**config.mk**
```make
export PLATFORM = ihp-sg13g2
export DESIGN_NAME = cla_slice_seq_ctrl
export DESIGN_NICKNAME = d
export VERILOG_FILES = /design/src/rtl/cla_slice_seq_ctrl.sv
export SDC_FILE = /design/constraint.sdc
export NUM_CORES = 1
export LEC_CHECK = 0
export BUFFER_PORTS_ARGS = -buffer_cell sg13g2_buf_4
export CAP_MARGIN = 20
export CORE_MARGIN = 25
export CORE_UTILIZATION = 29
export CTS_BUF_LIST = sg13g2_buf_8
export DETAILED_ROUTE_END_ITERATION = 16
export PLACE_DENSITY = 0.59
export SLEW_MARGIN = 0
export SYNTH_ARGS = -nofsm -noshare
export SYNTH_HDL_FRONTEND = slang
export SYNTH_SLANG_ARGS = --single-unit
export TNS_END_PERCENT = 50
```
**constraint.sdc**
```tcl
create_clock -name clk -period 0.8 [get_ports clk]
set_input_delay 0.16 -clock clk [delete_from_list [all_inputs] [get_ports clk]]
set_output_delay 0.16 -clock clk [all_outputs]
set_load 0.02 [all_outputs]
```
**src/rtl/cla_slice_seq_ctrl.sv**
```systemverilog
// cla_slice_seq_ctrl
//   Time-multiplexes one external, purely combinational 4-bit carry-lookahead slice to add
//   WIDTH-bit words. Operands arrive over a valid/ready handshake. The slice is driven one
//   nibble per cycle, LSB first, with the slice carry rippled through a register between cycles.
//   The sum, carry-out and word-level propagate/generate are returned over a valid/ready handshake.
//
// Parameters
//   WIDTH      operand width, multiple of 4 and >= 8 (NSLICE = WIDTH/4 slice cycles per add)
//
// Ports
//   clk, rst_n            clock (rising edge), asynchronous active-low reset
//   in_valid/in_ready     operand handshake; a, b, ci are latched on acceptance
//   out_valid/out_ready   result handshake; s, co, p_all, g_all held while out_valid
//   sl_a, sl_b, sl_c0     drive to the shared slice (zero outside the run phase)
//   sl_s, sl_c, sl_p, sl_g  slice results, sampled in the cycle they are driven
//   ovf                   signed overflow of the last add (only when CLA_SEQ_OVF_EN is defined)
//
// Configuration
//   CLA_SEQ_OVF_EN        when defined, adds the ovf output and its register

module cla_slice_seq_ctrl #(
  parameter int unsigned WIDTH = 16
) (
  input  logic             clk,
  input  logic             rst_n,
  input  logic             in_valid,
  output logic             in_ready,
  input  logic [WIDTH-1:0] a,
  input  logic [WIDTH-1:0] b,
  input  logic             ci,
  output logic             out_valid,
  input  logic             out_ready,
  output logic [WIDTH-1:0] s,
  output logic             co,
  output logic             p_all,
  output logic             g_all,
  output logic [3:0]       sl_a,
  output logic [3:0]       sl_b,
  output logic             sl_c0,
  input  logic [3:0]       sl_s,
  input  logic [3:0]       sl_c,
  input  logic             sl_p,
`ifdef CLA_SEQ_OVF_EN
  input  logic             sl_g,
  output logic             ovf
`else
  input  logic             sl_g
`endif
);

  localparam int unsigned NSLICE = WIDTH / 4;
  localparam int unsigned IDXW   = (NSLICE > 1) ? $clog2(NSLICE) : 1;

  typedef enum logic [1:0] {
    StIdle,
    StRun,
    StDone
  } state_e;

  state_e state_q, state_d;

  logic [IDXW-1:0]  idx_q;
  logic [WIDTH-1:0] a_q, b_q, s_q;
  logic             carry_q, p_q, g_q;
  logic [IDXW+1:0]  bit_base;
  logic             accept;
  logic             last_slice;

  assign bit_base   = {idx_q, 2'b00};
  assign accept     = in_valid && in_ready;
  assign last_slice = (idx_q == IDXW'(NSLICE - 1));

  // State register
  always_ff @(posedge clk or negedge rst_n) begin
    if (!rst_n) begin
      state_q <= StIdle;
    end else begin
      state_q <= state_d;
    end
  end

  // Next-state logic
  always_comb begin
    state_d = state_q;
    unique case (state_q)
      StIdle:  if (accept) state_d = StRun;
      StRun:   if (last_slice) state_d = StDone;
      StDone:  if (out_ready) state_d = StIdle;
      default: state_d = StIdle;
    endcase
  end

  // Output logic
  always_comb begin
    // in_ready is gated by rst_n so it stays low for the whole time reset is asserted.
    in_ready  = (state_q == StIdle) && rst_n;
    out_valid = (state_q == StDone);
    sl_a      = 4'h0;
    sl_b      = 4'h0;
    sl_c0     = 1'b0;
    if (state_q == StRun) begin
      sl_a  = a_q[bit_base +: 4];
      sl_b  = b_q[bit_base +: 4];
      sl_c0 = carry_q;
    end
  end

  // Datapath: operand capture and per-slice accumulation
  always_ff @(posedge clk or negedge rst_n) begin
    if (!rst_n) begin
      idx_q   <= '0;
      a_q     <= '0;
      b_q     <= '0;
      s_q     <= '0;
      carry_q <= 1'b0;
      p_q     <= 1'b0;
      g_q     <= 1'b0;
    end else begin
      unique case (state_q)
        StIdle: begin
          if (accept) begin
            a_q     <= a;
            b_q     <= b;
            carry_q <= ci;
            idx_q   <= '0;
            p_q     <= 1'b1;
            g_q     <= 1'b0;
          end
        end
        StRun: begin
          s_q[bit_base +: 4] <= sl_s;
          carry_q            <= sl_c[3];
          p_q                <= p_q & sl_p;
          // Higher slice folds over the accumulated lower group: G = G_hi | P_hi & G_lo.
          g_q                <= sl_g | (sl_p & g_q);
          idx_q              <= last_slice ? '0 : idx_q + 1'b1;
        end
        default: ;
      endcase
    end
  end

`ifdef CLA_SEQ_OVF_EN
  logic ovf_q;

  // Signed overflow: carry into the MSB differs from carry out of it, on the top slice only.
  always_ff @(posedge clk or negedge rst_n) begin
    if (!rst_n) begin
      ovf_q <= 1'b0;
    end else if (state_q == StRun && last_slice) begin
      ovf_q <= sl_c[3] ^ sl_c[2];
    end
  end

  assign ovf = ovf_q;

  logic unused_sl_c;
  assign unused_sl_c = ^sl_c[1:0];
`else
  logic unused_sl_c;
  assign unused_sl_c = ^sl_c[2:0];
`endif

  assign s     = s_q;
  assign co    = carry_q;
  assign p_all = p_q;
  assign g_all = g_q;

endmodule

```
==> summary.md, run 1 <==
| Metric | Value |
|---|---|
| Initial Util | `29.6%` |
| Largest net degree at the start of global routing | `9` |
| Post-route insts no fill | `293` |
| DIE WIDTH | `173 µm` |
| PnR worst setup slack | `-227 ps` |
| Clk root buf | `buf_8` |
| Status | `finished with violations` |
| RR Startpoint | `state_q[0]` |
| First-pass GRT wire length | `13.4 mm` |
| Core area | `approximately 15000 µm²` |
| I/O Buffers | `73` |
| Layout area overhead | `46.2%` |
| Total GRT Usage | `roughly 4.2%` |
| Drt drc | `0` |
| RSZ-0062 raised after global routing | `yes` |
| Syn Nets | `209` |
| Count of state elements after synthesis | `55` |
| Synth unique cells | `21` |
| CP required | `640 ps` |
| Ports | `77` |
| Slew Viols, Final | `0` |
| Post-DR wirelength/cell | `31.2 µm` |
| Clock buffer depth | `2` |
| Failing checks | `negative setup slack` |
| Crit Path Class | `reg2out` |
| TritonCTS Buffers | `9` |
| Top post-synthesis cells by area | `dfrbpq_1 61%, mux2_1 20%, mux4_1 6.9%, and2_1 2.1%, buf_8 1.6%` |
| Commonest cells post-synth | `55 x dfrbpq_1, 48 x mux2_1, 10 x and2_1` |
| Reg2Reg Capture Point | `a_q[14]` |
| Clock Power Share | `12.3%` |
| Cell taking the most area after synthesis | `dfrbpq_1` |
| CTS clk-pin slew, worst paths | `30 ps` |
| Clk Latency, worst-skew pair | `180 ps` |
| Total vias in the final route | `between 1500 and 2000` |
| Fin crit share | `128%` |
| Syn avg cell area | `between 20 and 30 µm²` |
| Max Cap Violations | `0` |
| Final HPWL DP | `7.32 mm` |
| CP startpoint | `idx_q[0]` |
| Crit path capture type | `output port` |
| Vias in the first global route | `1773` |
| Synth top area share | `61.4%` |
| Vias/cell | `about 5.4` |
| Post-route ant nets | `0` |
| # rows | `32` |
| Grt ovf | `0` |
| Die Height | `173 µm` |
| Ant. Diodes | `0` |
| Tapcell count | `0` |
| Pins over their fanout limit | `0` |
| Placer Congestion | `0.504` |
| # H-tree levels | `3` |
| Total wire length | `9.15 mm` |
| Initial antenna violation count | `0` |
| Reg2reg path depth | `6` |
| PD cells | `1940 nW/µm²` |
| Cells after synthesis | `162` |
| Layout Skew | `3.82 ps` |
| Arr. time, crit path | `870 ps` |
| CTS Hold Bufs | `0` |
| Clk sink count | `55` |
| Count leader, synth | `dfrbpq_1` |
| Slew headroom | `90.2%` |
| FMAX | `974 MHz` |
| P_sw | `a little under 3000 µW` |
| Ratio of cells with drive above 1 in the final layout | `41.0%` |
| Post-place instance area | `5700 µm²` |
| LEAKAGE | `just under 0.6 µW` |
| Sw Share | `23.2%` |
| Worst Path Max Fanout | `5` |
| R2R Setup Slk | `-150 ps` |
| YS warnings | `1` |
| Sequential area share after synthesis | `61.4%` |
| TritonRoute pass-1 iters | `4` |
| Internal Power | `9530 µW` |
| Layout net count | `335` |
| Combinational Power Share | `38.7%` |
| Die area | `29900 µm²` |
| Worst Setup Start Kind | `flip-flop` |
| Placed Instances | `263` |
| VDD IR max | `about 18 mV` |
| Post-Synthesis Cell Area | `between 4000 and 5000 µm²` |
| HP Class | `in2reg` |
| Hold Vio Cnt, Final | `0` |
| Primary FF master, synth | `dfrbpq_1` |
| Tmin final | `1030 ps` |
| Final Cell Area | `6420 µm²` |
| Final setup violation count | `63` |
| Critical Path Sink | `sl_b[3]` |
| CTS tree | `built` |
| Seq pwr share | `49.0%` |
| Drt first-iter violations | `75` |
| Worst-Margin Slew | `245 ps` |
| Hold WS | `174 ps` |
## routing by layer
layer / wire length (µm) / share of wire [%] / vias to the layer above / GRT usage, %
Metal1: - / - / 895 / -
Metal2: 4810 / 53 / 682 / 9.82
Metal3: 4340 / 47 / 2 / 7.16
Metal4: 3 / 0.033 / 0 / 0
Metal5: 0 / 0 / - / 0
## layout make-up
class / count / area [µm²]
clock buffers: 9 / 212
clock inverters: 7 / 38.1
fillers: 862 / 8390
inverters: 5 / 29.0
multi-input cells: 94 / 1560
flip-flops and latches: 55 / 2700
repair buffers: 123 / 1880
## placed cells by master, fill, tap and decap left out
cell | synthesis | layout
buf_4 | 3 | 71
dfrbpq_1 | 55 | 52
mux2_1 | 48 | 48
buf_1 | 2 | 26
buf_8 | 3 | 23
inv_1 | 4 | 11
and2_1 | 10 | 9
mux4_1 | 8 | 8
o21ai_1 | 6 | 6
buf_16 | 0 | 6
buf_2 | 0 | 6
nand2b_1 | 4 | 4
nor2_2 | 0 | 3
nand3_1 | 3 | 3
dfrbpq_2 | 0 | 3
nor2b_2 | 1 | 2
nor3_2 | 2 | 2
a22oi_1 | 2 | 2
nand2_1 | 3 | 2
and2_2 | 0 | 1
inv_2 | 1 | 1
a21oi_2 | 0 | 1
or2_1 | 1 | 1
nand3b_1 | 1 | 1
nand2_2 | 0 | 1
## kinds of logic (layout without fill, tap and decap cells)
group / count (synthesis) / count (layout) / synth area share [%]
buf+inv: 13 / 144 / 3.60
flops: 55 / 55 / 61.4
mux: 56 / 56 / 26.8
simple gates: 29 / 29 / 6.24
compound gates: 9 / 9 / 1.94
## how the worst min path moves through the flow
stage               startpoint       to  cells past startpoint
floorplan                rst_n   a_q[0]                      0
global placement         p_all    p_all                      2
detailed placement       p_all    p_all                      2
CTS                       a[0]   a_q[0]                      2
global route              a[4]   a_q[4]                      2
finish                   a[11]  a_q[11]                      2
## metrics by stage
step                setup WS (ps)  util (%)  power [µW]  TNS (ps)
finish                       -227      43.3       12400     -8310
global route                 -295      43.3       13100    -10960
CTS                          -255      41.4       12200     -7620
detailed placement           -110      38.5       10300     -4450
global placement            -99.6      38.5       10300     -3490
floorplan                   -39.2         -        8490      -251
## power groups by stage
stage | sequential [µW] | clock, µW | combinational, µW
after floorplan | 6240 | 0 | 2250
after CTS | 6120 | 1570 | 4470
final | 6090 | 1530 | 4810
after global placement | 6140 | 0 | 4160
after detailed placement | 6140 | 0 | 4190
after global routing | 6230 | 1670 | 5150
## worst max-delay path, stage by stage (launching register included)
cell and delay [ps]:
dfrbpq_2 210, buf_8 100, mux4_1 220, and2_1 90, buf_4 80
## timing repair
action | CTS | global route
setup buffers | 10 | 4
pin swaps | 3 | 10
endpoints found under the setup margin | 58 | 65
gates resized for setup | 15 | 24
## state kept, by name (all words and copies together), names as in the netlist
| name | cells |
|---|---|
| state_q | 2 |
| g_all | 1 |
| s | 16 |
| co | 1 |
| idx_q | 2 |
| a_q | 16 |
| p_all | 1 |
| b_q | 16 |
Note: power is estimated with default switching activity, not from simulation.
==> run 2, diff against run 1 <==
--- a/config.mk
+++ b/config.mk
@@ -12,6 +12,7 @@
 export CTS_BUF_LIST = sg13g2_buf_8
 export DETAILED_ROUTE_END_ITERATION = 16
 export PLACE_DENSITY = 0.59
+export SKIP_CTS_REPAIR_TIMING = 1
 export SLEW_MARGIN = 0
 export SYNTH_ARGS = -nofsm -noshare
 export SYNTH_HDL_FRONTEND = slang
==> summary.md, run 2 (synthesis gave the netlist of run 1 again) <==
| Metric | Value |
|---|---|
| Grt ovf | `0 (unchanged)` |
| Layout net count | `332 (-0.90%)` |
| # rows | `32 (unchanged)` |
| Placer Congestion | `0.504 (unchanged)` |
| HP Class | `in2reg` |
| Internal Power | `9460 µW (-0.79%)` |
| Worst Path Buf+Inv | `2 (unchanged)` |
| Combinational Power Share | `38.2% (-0.5 points)` |
| Drt drc | `0 (unchanged)` |
| FILL cells | `867 (+0.58%)` |
| Arr. time, crit path | `870 ps (about the same)` |
| Clock buffer depth | `2 (unchanged)` |
| Reg2reg path depth | `6 (unchanged)` |
| Die area | `29900 µm² (unchanged)` |
| Drt first-iter violations | `60 (-20%)` |
| Crit-path leading delay family | `multiplexers` |
| Clk root buf | `buf_8` |
| Worst-Margin Slew | `234 ps (-10.6 ps)` |
| Initial antenna violation count | `0 (unchanged)` |
| Die Height | `173 µm (unchanged)` |
| DP Worst Slack | `-110 ps (unchanged)` |
| Pins over their fanout limit | `0 (unchanged)` |
| FMAX | `973 MHz (about the same)` |
| Fin crit share | `128% (about the same)` |
| Tapcell count | `0 (unchanged)` |
| Ports | `77 (unchanged)` |
| Crit path capture type | `output port` |
| Worst Path Max Fanout | `5 (unchanged)` |
| Clk sink count | `55 (unchanged)` |
| Slew Viols, Final | `0 (unchanged)` |
| Worst Setup Start Kind | `flip-flop` |
| Metal4 Wirelength | `0 µm (-100%)` |
| Final setup violation count | `58 (-7.9%)` |
| Sw Share | `23.3% (+0.046 points)` |
| LEAKAGE | `0.591 µW (+0.86%)` |
| Total GRT Usage | `4.13% (-0.051 points)` |
| CTS clk-pin slew, worst paths | `30 ps (about the same)` |
| PnR worst setup slack | `-227 ps (-0.298 ps)` |
| Commonest cells after routing, fill and taps aside | `71 x buf_4, 52 x dfrbpq_1, 48 x mux2_1, 25 x buf_1, 24 x buf_8` |
| Ant. Diodes | `0 (unchanged)` |
| Core area | `14800 µm² (unchanged)` |
| Failing checks | `negative setup slack` |
| RSZ-0062 raised after global routing | `yes` |
| DIE WIDTH | `173 µm (unchanged)` |
| Vias/cell | `5.36 (-0.57%)` |
| Clk Latency, worst-skew pair | `180 ps (about the same)` |
| Post-DR wirelength/cell | `31.4 µm (+0.54%)` |
| PD cells | `1960 nW/µm² (+1.2%)` |
| Max Cap Violations | `0 (unchanged)` |
| Vias in the first global route | `1743 (-1.7%)` |
| Layout area overhead | `43.5%` |
| First-pass GRT wire length | `13.2 mm (-1.4%)` |
| Seq pwr share | `49.4% (+0.4 points)` |
| Post-route ant nets | `0 (unchanged)` |
| Largest net degree at the start of global routing | `9 (unchanged)` |
| CP peak stage delay | `220 ps (about the same)` |
| # H-tree levels | `3 (unchanged)` |
| Clock Power Share | `12.4% (about the same)` |
| VDD IR max | `31.8 mV (+74%)` |
| Initial Util | `29.6% (unchanged)` |
| TritonRoute pass-1 iters | `3 (-1)` |
| Final HPWL DP | `7.32 mm (unchanged)` |
| Total vias in the final route | `1554 (-1.6%)` |
| Crit-path cells | `buf_8, mux4_1, and2_1, buf_4` |
| P_sw | `2870 µW (-0.54%)` |
| Layout Skew | `2.53 ps (-1.29 ps)` |
| Tmin final | `1030 ps (+0.298 ps)` |
| Crit Path Class | `reg2out` |
| I/O Buffers | `73 (unchanged)` |
| TritonCTS Buffers | `9 (unchanged)` |
| Metal3 WL | `4.31 mm (-0.65%)` |
| CP Depth | `4 (unchanged)` |
| Status | `finished with violations` |
| Final Util | `42.5% (-0.82 points)` |
| Ratio of cells with drive above 1 in the final layout | `40.7% (-0.27 points)` |
| Commonest non-fill, non-tap cell in the layout | `buf_4` |
| CP required | `640 ps (about the same)` |
| Hold Vio Cnt, Final | `0 (unchanged)` |
| Slew headroom | `90.7% (+0.42 points)` |
| Total wire length | `9.11 mm (-0.49%)` |
| Worst hold stages | `2 (unchanged)` |
| CTS tree | `built` |
| Slowest-stage cell, CP | `mux4_1` |
| Wl on Metal2 | `4.80 mm (-0.27%)` |
==> run 2: routing by layer <==
layer	vias up	track usage, %	share of wire, %
Metal5	-	0	0
Metal4	0	0	0
Metal3	0	7.06	47
Metal2	667	9.72	53
Metal1	887	-	-
==> run 2: final timing paths <==
kind                             from  endpoint  slack [ps]
max                          idx_q[0]   sl_b[3]        -230
min                              b[9]    b_q[9]         170
max reg2reg                state_q[1]   b_q[12]        -140
min reg2reg                     p_all     p_all         310
max in group asynchronous       rst_n    a_q[3]         160
min in group asynchronous       rst_n      s[8]         420
==> run 2: worst reg2reg max path, stage by stage (launching register included) <==
cell and delay [ps]:
dfrbpq_2 190, buf_1 80, nor2_2 70, nand3_1 120, buf_8 140, buf_4 100
mux2_1 130
==> run 2: final cells by class <==
type	instances	area [µm²]	share of cell area, %
clock inverters	7	38.1	0.605
inverters	5	29.0	0.461
multi-input cells	94	1560	24.8
repair buffers	120	1760	27.9
flip-flops and latches	55	2700	42.9
clock buffers	9	212	3.37
==> run 2: power groups by stage <==
stage / Sequential (µW) / Combinational (µW) / Clock, µW
3_3_place_gp: 6140 / 4160 / 0
5_1_grt: 6230 / 5040 / 1670
3_5_place_dp: 6140 / 4190 / 0
6_report: 6090 / 4710 / 1530
2_1_floorplan: 6240 / 2250 / 0
4_1_cts: 6120 / 4210 / 1570
==> run 2: through the flow <==
stage | setup TNS, ps | std cells | power (µW) | instance area (µm²) | hold WS (ps)
global route | -9050 | 290 | 12900 | 6290 | 149
global placement | -3490 | 263 | 10300 | 5700 | 296
CTS | -6520 | 279 | 11900 | 5950 | 162
detailed placement | -4450 | 263 | 10300 | 5700 | 305
floorplan | -251 | 162 | 8490 | 4400 | 257
finish | -6760 | 290 | 12300 | 6290 | 172
==> run 3, diff against run 2 <==
--- a/config.mk
+++ b/config.mk
@@ -12,6 +12,7 @@
 export CTS_BUF_LIST = sg13g2_buf_8
 export DETAILED_ROUTE_END_ITERATION = 16
 export PLACE_DENSITY = 0.59
+export REMOVE_ABC_BUFFERS = 1
 export SKIP_CTS_REPAIR_TIMING = 1
 export SLEW_MARGIN = 0
 export SYNTH_ARGS = -nofsm -noshare
==> summary.md, run 3 (synthesis gave the netlist of run 1 again) <==
| Metric | Value |
|---|---|
| Status | `finished with violations` |
| Failing checks | `negative setup slack` |
| Reg2reg path depth | `5 (-1)` |
| Final Cell Area | `6190 µm² (-1.6%)` |
| Hold Vio Cnt, Final | `0 (unchanged)` |
| # rows | `32 (unchanged)` |
| I/O Buffers | `73 (unchanged)` |
| Post-route insts no fill | `281 (-3.1%)` |
| Worst Path Max Fanout | `7 (+2)` |
| PnR worst setup slack | `-240 ps (-12.6 ps)` |
| Clk sink count | `55 (unchanged)` |
| # H-tree levels | `3 (unchanged)` |
| CTS tree | `built` |
| LEAKAGE | `0.594 µW (+0.63%)` |
| Drt first-iter violations | `56 (-6.7%)` |
| Post-DR wirelength/cell | `32.3 µm (+3.0%)` |
| CTS clk-pin slew, worst paths | `30 ps (about the same)` |
| Final TNS setup | `-5990 ps (+766 ps)` |
| Post-route ant nets | `0 (unchanged)` |
| TritonRoute pass-1 iters | `3 (unchanged)` |
| FMAX | `961 MHz (-1.2%)` |
| HP Class | `in2reg` |
| Reg2Reg Capture Point | `a_q[2]` |
| Vias in the first global route | `1826 (+4.8%)` |
| Crit-path leading delay family | `flip-flops` |
| Commonest non-fill, non-tap cell in the layout | `buf_4` |
| Clock buffer depth | `2 (unchanged)` |
| Total GRT Usage | `4.21% (+0.083 points)` |
| Arr. time, crit path | `880 ps (about the same)` |
| Initial antenna violation count | `0 (unchanged)` |
| Core area | `14800 µm² (unchanged)` |
| Worst-Margin Slew | `211 ps (-22.9 ps)` |
| Crit-path cells | `buf_16, mux4_1, and2_1, buf_4` |
| Tmin final | `1040 ps (+12.6 ps)` |
| Ratio of cells with drive above 1 in the final layout | `43.8% (+3.1 points)` |
| Crit path capture type | `output port` |
| Die Height | `173 µm (unchanged)` |
| Slew Viols, Final | `0 (unchanged)` |
| CP required | `640 ps (about the same)` |
| Total wire length | `9.09 mm (-0.20%)` |
| Layout net count | `329 (-0.90%)` |
| Placed Instances | `266 (+1.1%)` |
| Largest net degree at the start of global routing | `9 (unchanged)` |
| Slew headroom | `91.6% (+0.91 points)` |
| Fin crit share | `130% (+1.6 points)` |
| Post-place instance area | `5840 µm² (+2.4%)` |
| Tapcell count | `0 (unchanged)` |
| Die area | `29900 µm² (unchanged)` |
| Commonest cells after routing, fill and taps aside | `77 x buf_4, 52 x dfrbpq_1, 48 x mux2_1, 23 x buf_8, 14 x buf_1` |
| CP peak stage delay | `220 ps (about the same)` |
| Max Cap Violations | `0 (unchanged)` |
| RR Startpoint | `state_q[0]` |
| DIE WIDTH | `173 µm (unchanged)` |
| Worst Path Buf+Inv | `2 (unchanged)` |
| Slowest-stage cell, CP | `dfrbpq_2` |
| Grt ovf | `0 (unchanged)` |
| TritonCTS Buffers | `9 (unchanged)` |
| Drt drc | `0 (unchanged)` |
| Total vias in the final route | `1539 (-0.97%)` |
| Final HPWL DP | `7.25 mm (-0.89%)` |
| Final setup violation count | `59 (+1.7%)` |
| Critical Path Sink | `sl_b[3]` |
| Vias/cell | `5.48 (+2.2%)` |
| Ant. Diodes | `0 (unchanged)` |
| CP Depth | `4 (unchanged)` |
| R2R Setup Slk | `-110 ps (+30 ps)` |
| Initial Util | `29.6% (unchanged)` |
| First-pass GRT wire length | `13.6 mm (+3.4%)` |
| Layout Skew | `2.10 ps (-0.425 ps)` |
| Crit Path Class | `reg2out` |
| VDD IR max | `19.2 mV (-40%)` |
| PD cells | `1960 nW/µm² (-0.20%)` |
| Clk root buf | `buf_8` |
| CP startpoint | `idx_q[0]` |
| RSZ-0062 raised after global routing | `yes` |
| Final Util | `41.8% (-0.70 points)` |
| Layout area overhead | `41.1%` |
| DP Worst Slack | `-191 ps (-80.8 ps)` |
| Worst Setup Start Kind | `flip-flop` |
| Placer Congestion | `0.504 (+0.18%)` |
| Ports | `77 (unchanged)` |
| Clk Latency, worst-skew pair | `180 ps (about the same)` |
| Pins over their fanout limit | `0 (unchanged)` |
-- run 3: report_power, final --
group	total (µW)	internal (µW)	switching, µW
combinational	4530	2860	1670
sequential	6100	5600	490
clock	1480	832	648
total	12100	9300	2810
-- run 3: how the worst min path moves through the flow --
stage                     start  endpoint  cells past startpoint
final                      a[7]    a_q[7]                      2
after CTS                  a[4]    a_q[4]                      2
after floorplan           rst_n    a_q[0]                      0
after global routing      a[11]   a_q[11]                      2
after detailed placement  p_all     p_all                      2
after global placement    p_all     p_all                      2
-- run 3: through the flow --
step / power [µW] / hold slack, ps
finish: 12100 / 174
CTS: 12000 / 160
detailed placement: 10500 / 297
floorplan: 8390 / 257
global route: 12800 / 157
global placement: 10400 / 295
-- run 3: layout make-up --
class / instances / area, µm²
Clock inverter: 1 / 5.44
Inverter: 5 / 29.0
Multi-Input combinational cell: 94 / 1550
Sequential cell: 55 / 2700
Clock buffer: 9 / 212
Timing Repair Buffer: 117 / 1690
Fill cell: 884 / 8610
-- run 3: routing by layer --
layer / GRT usage [%] / routed length, µm / part of all wire [%]
Metal2: 9.30 / 4550 / 50
Metal3: 7.68 / 4530 / 50
Metal4: 0 / 5 / 0.055
Metal5: 0 / 0 / 0
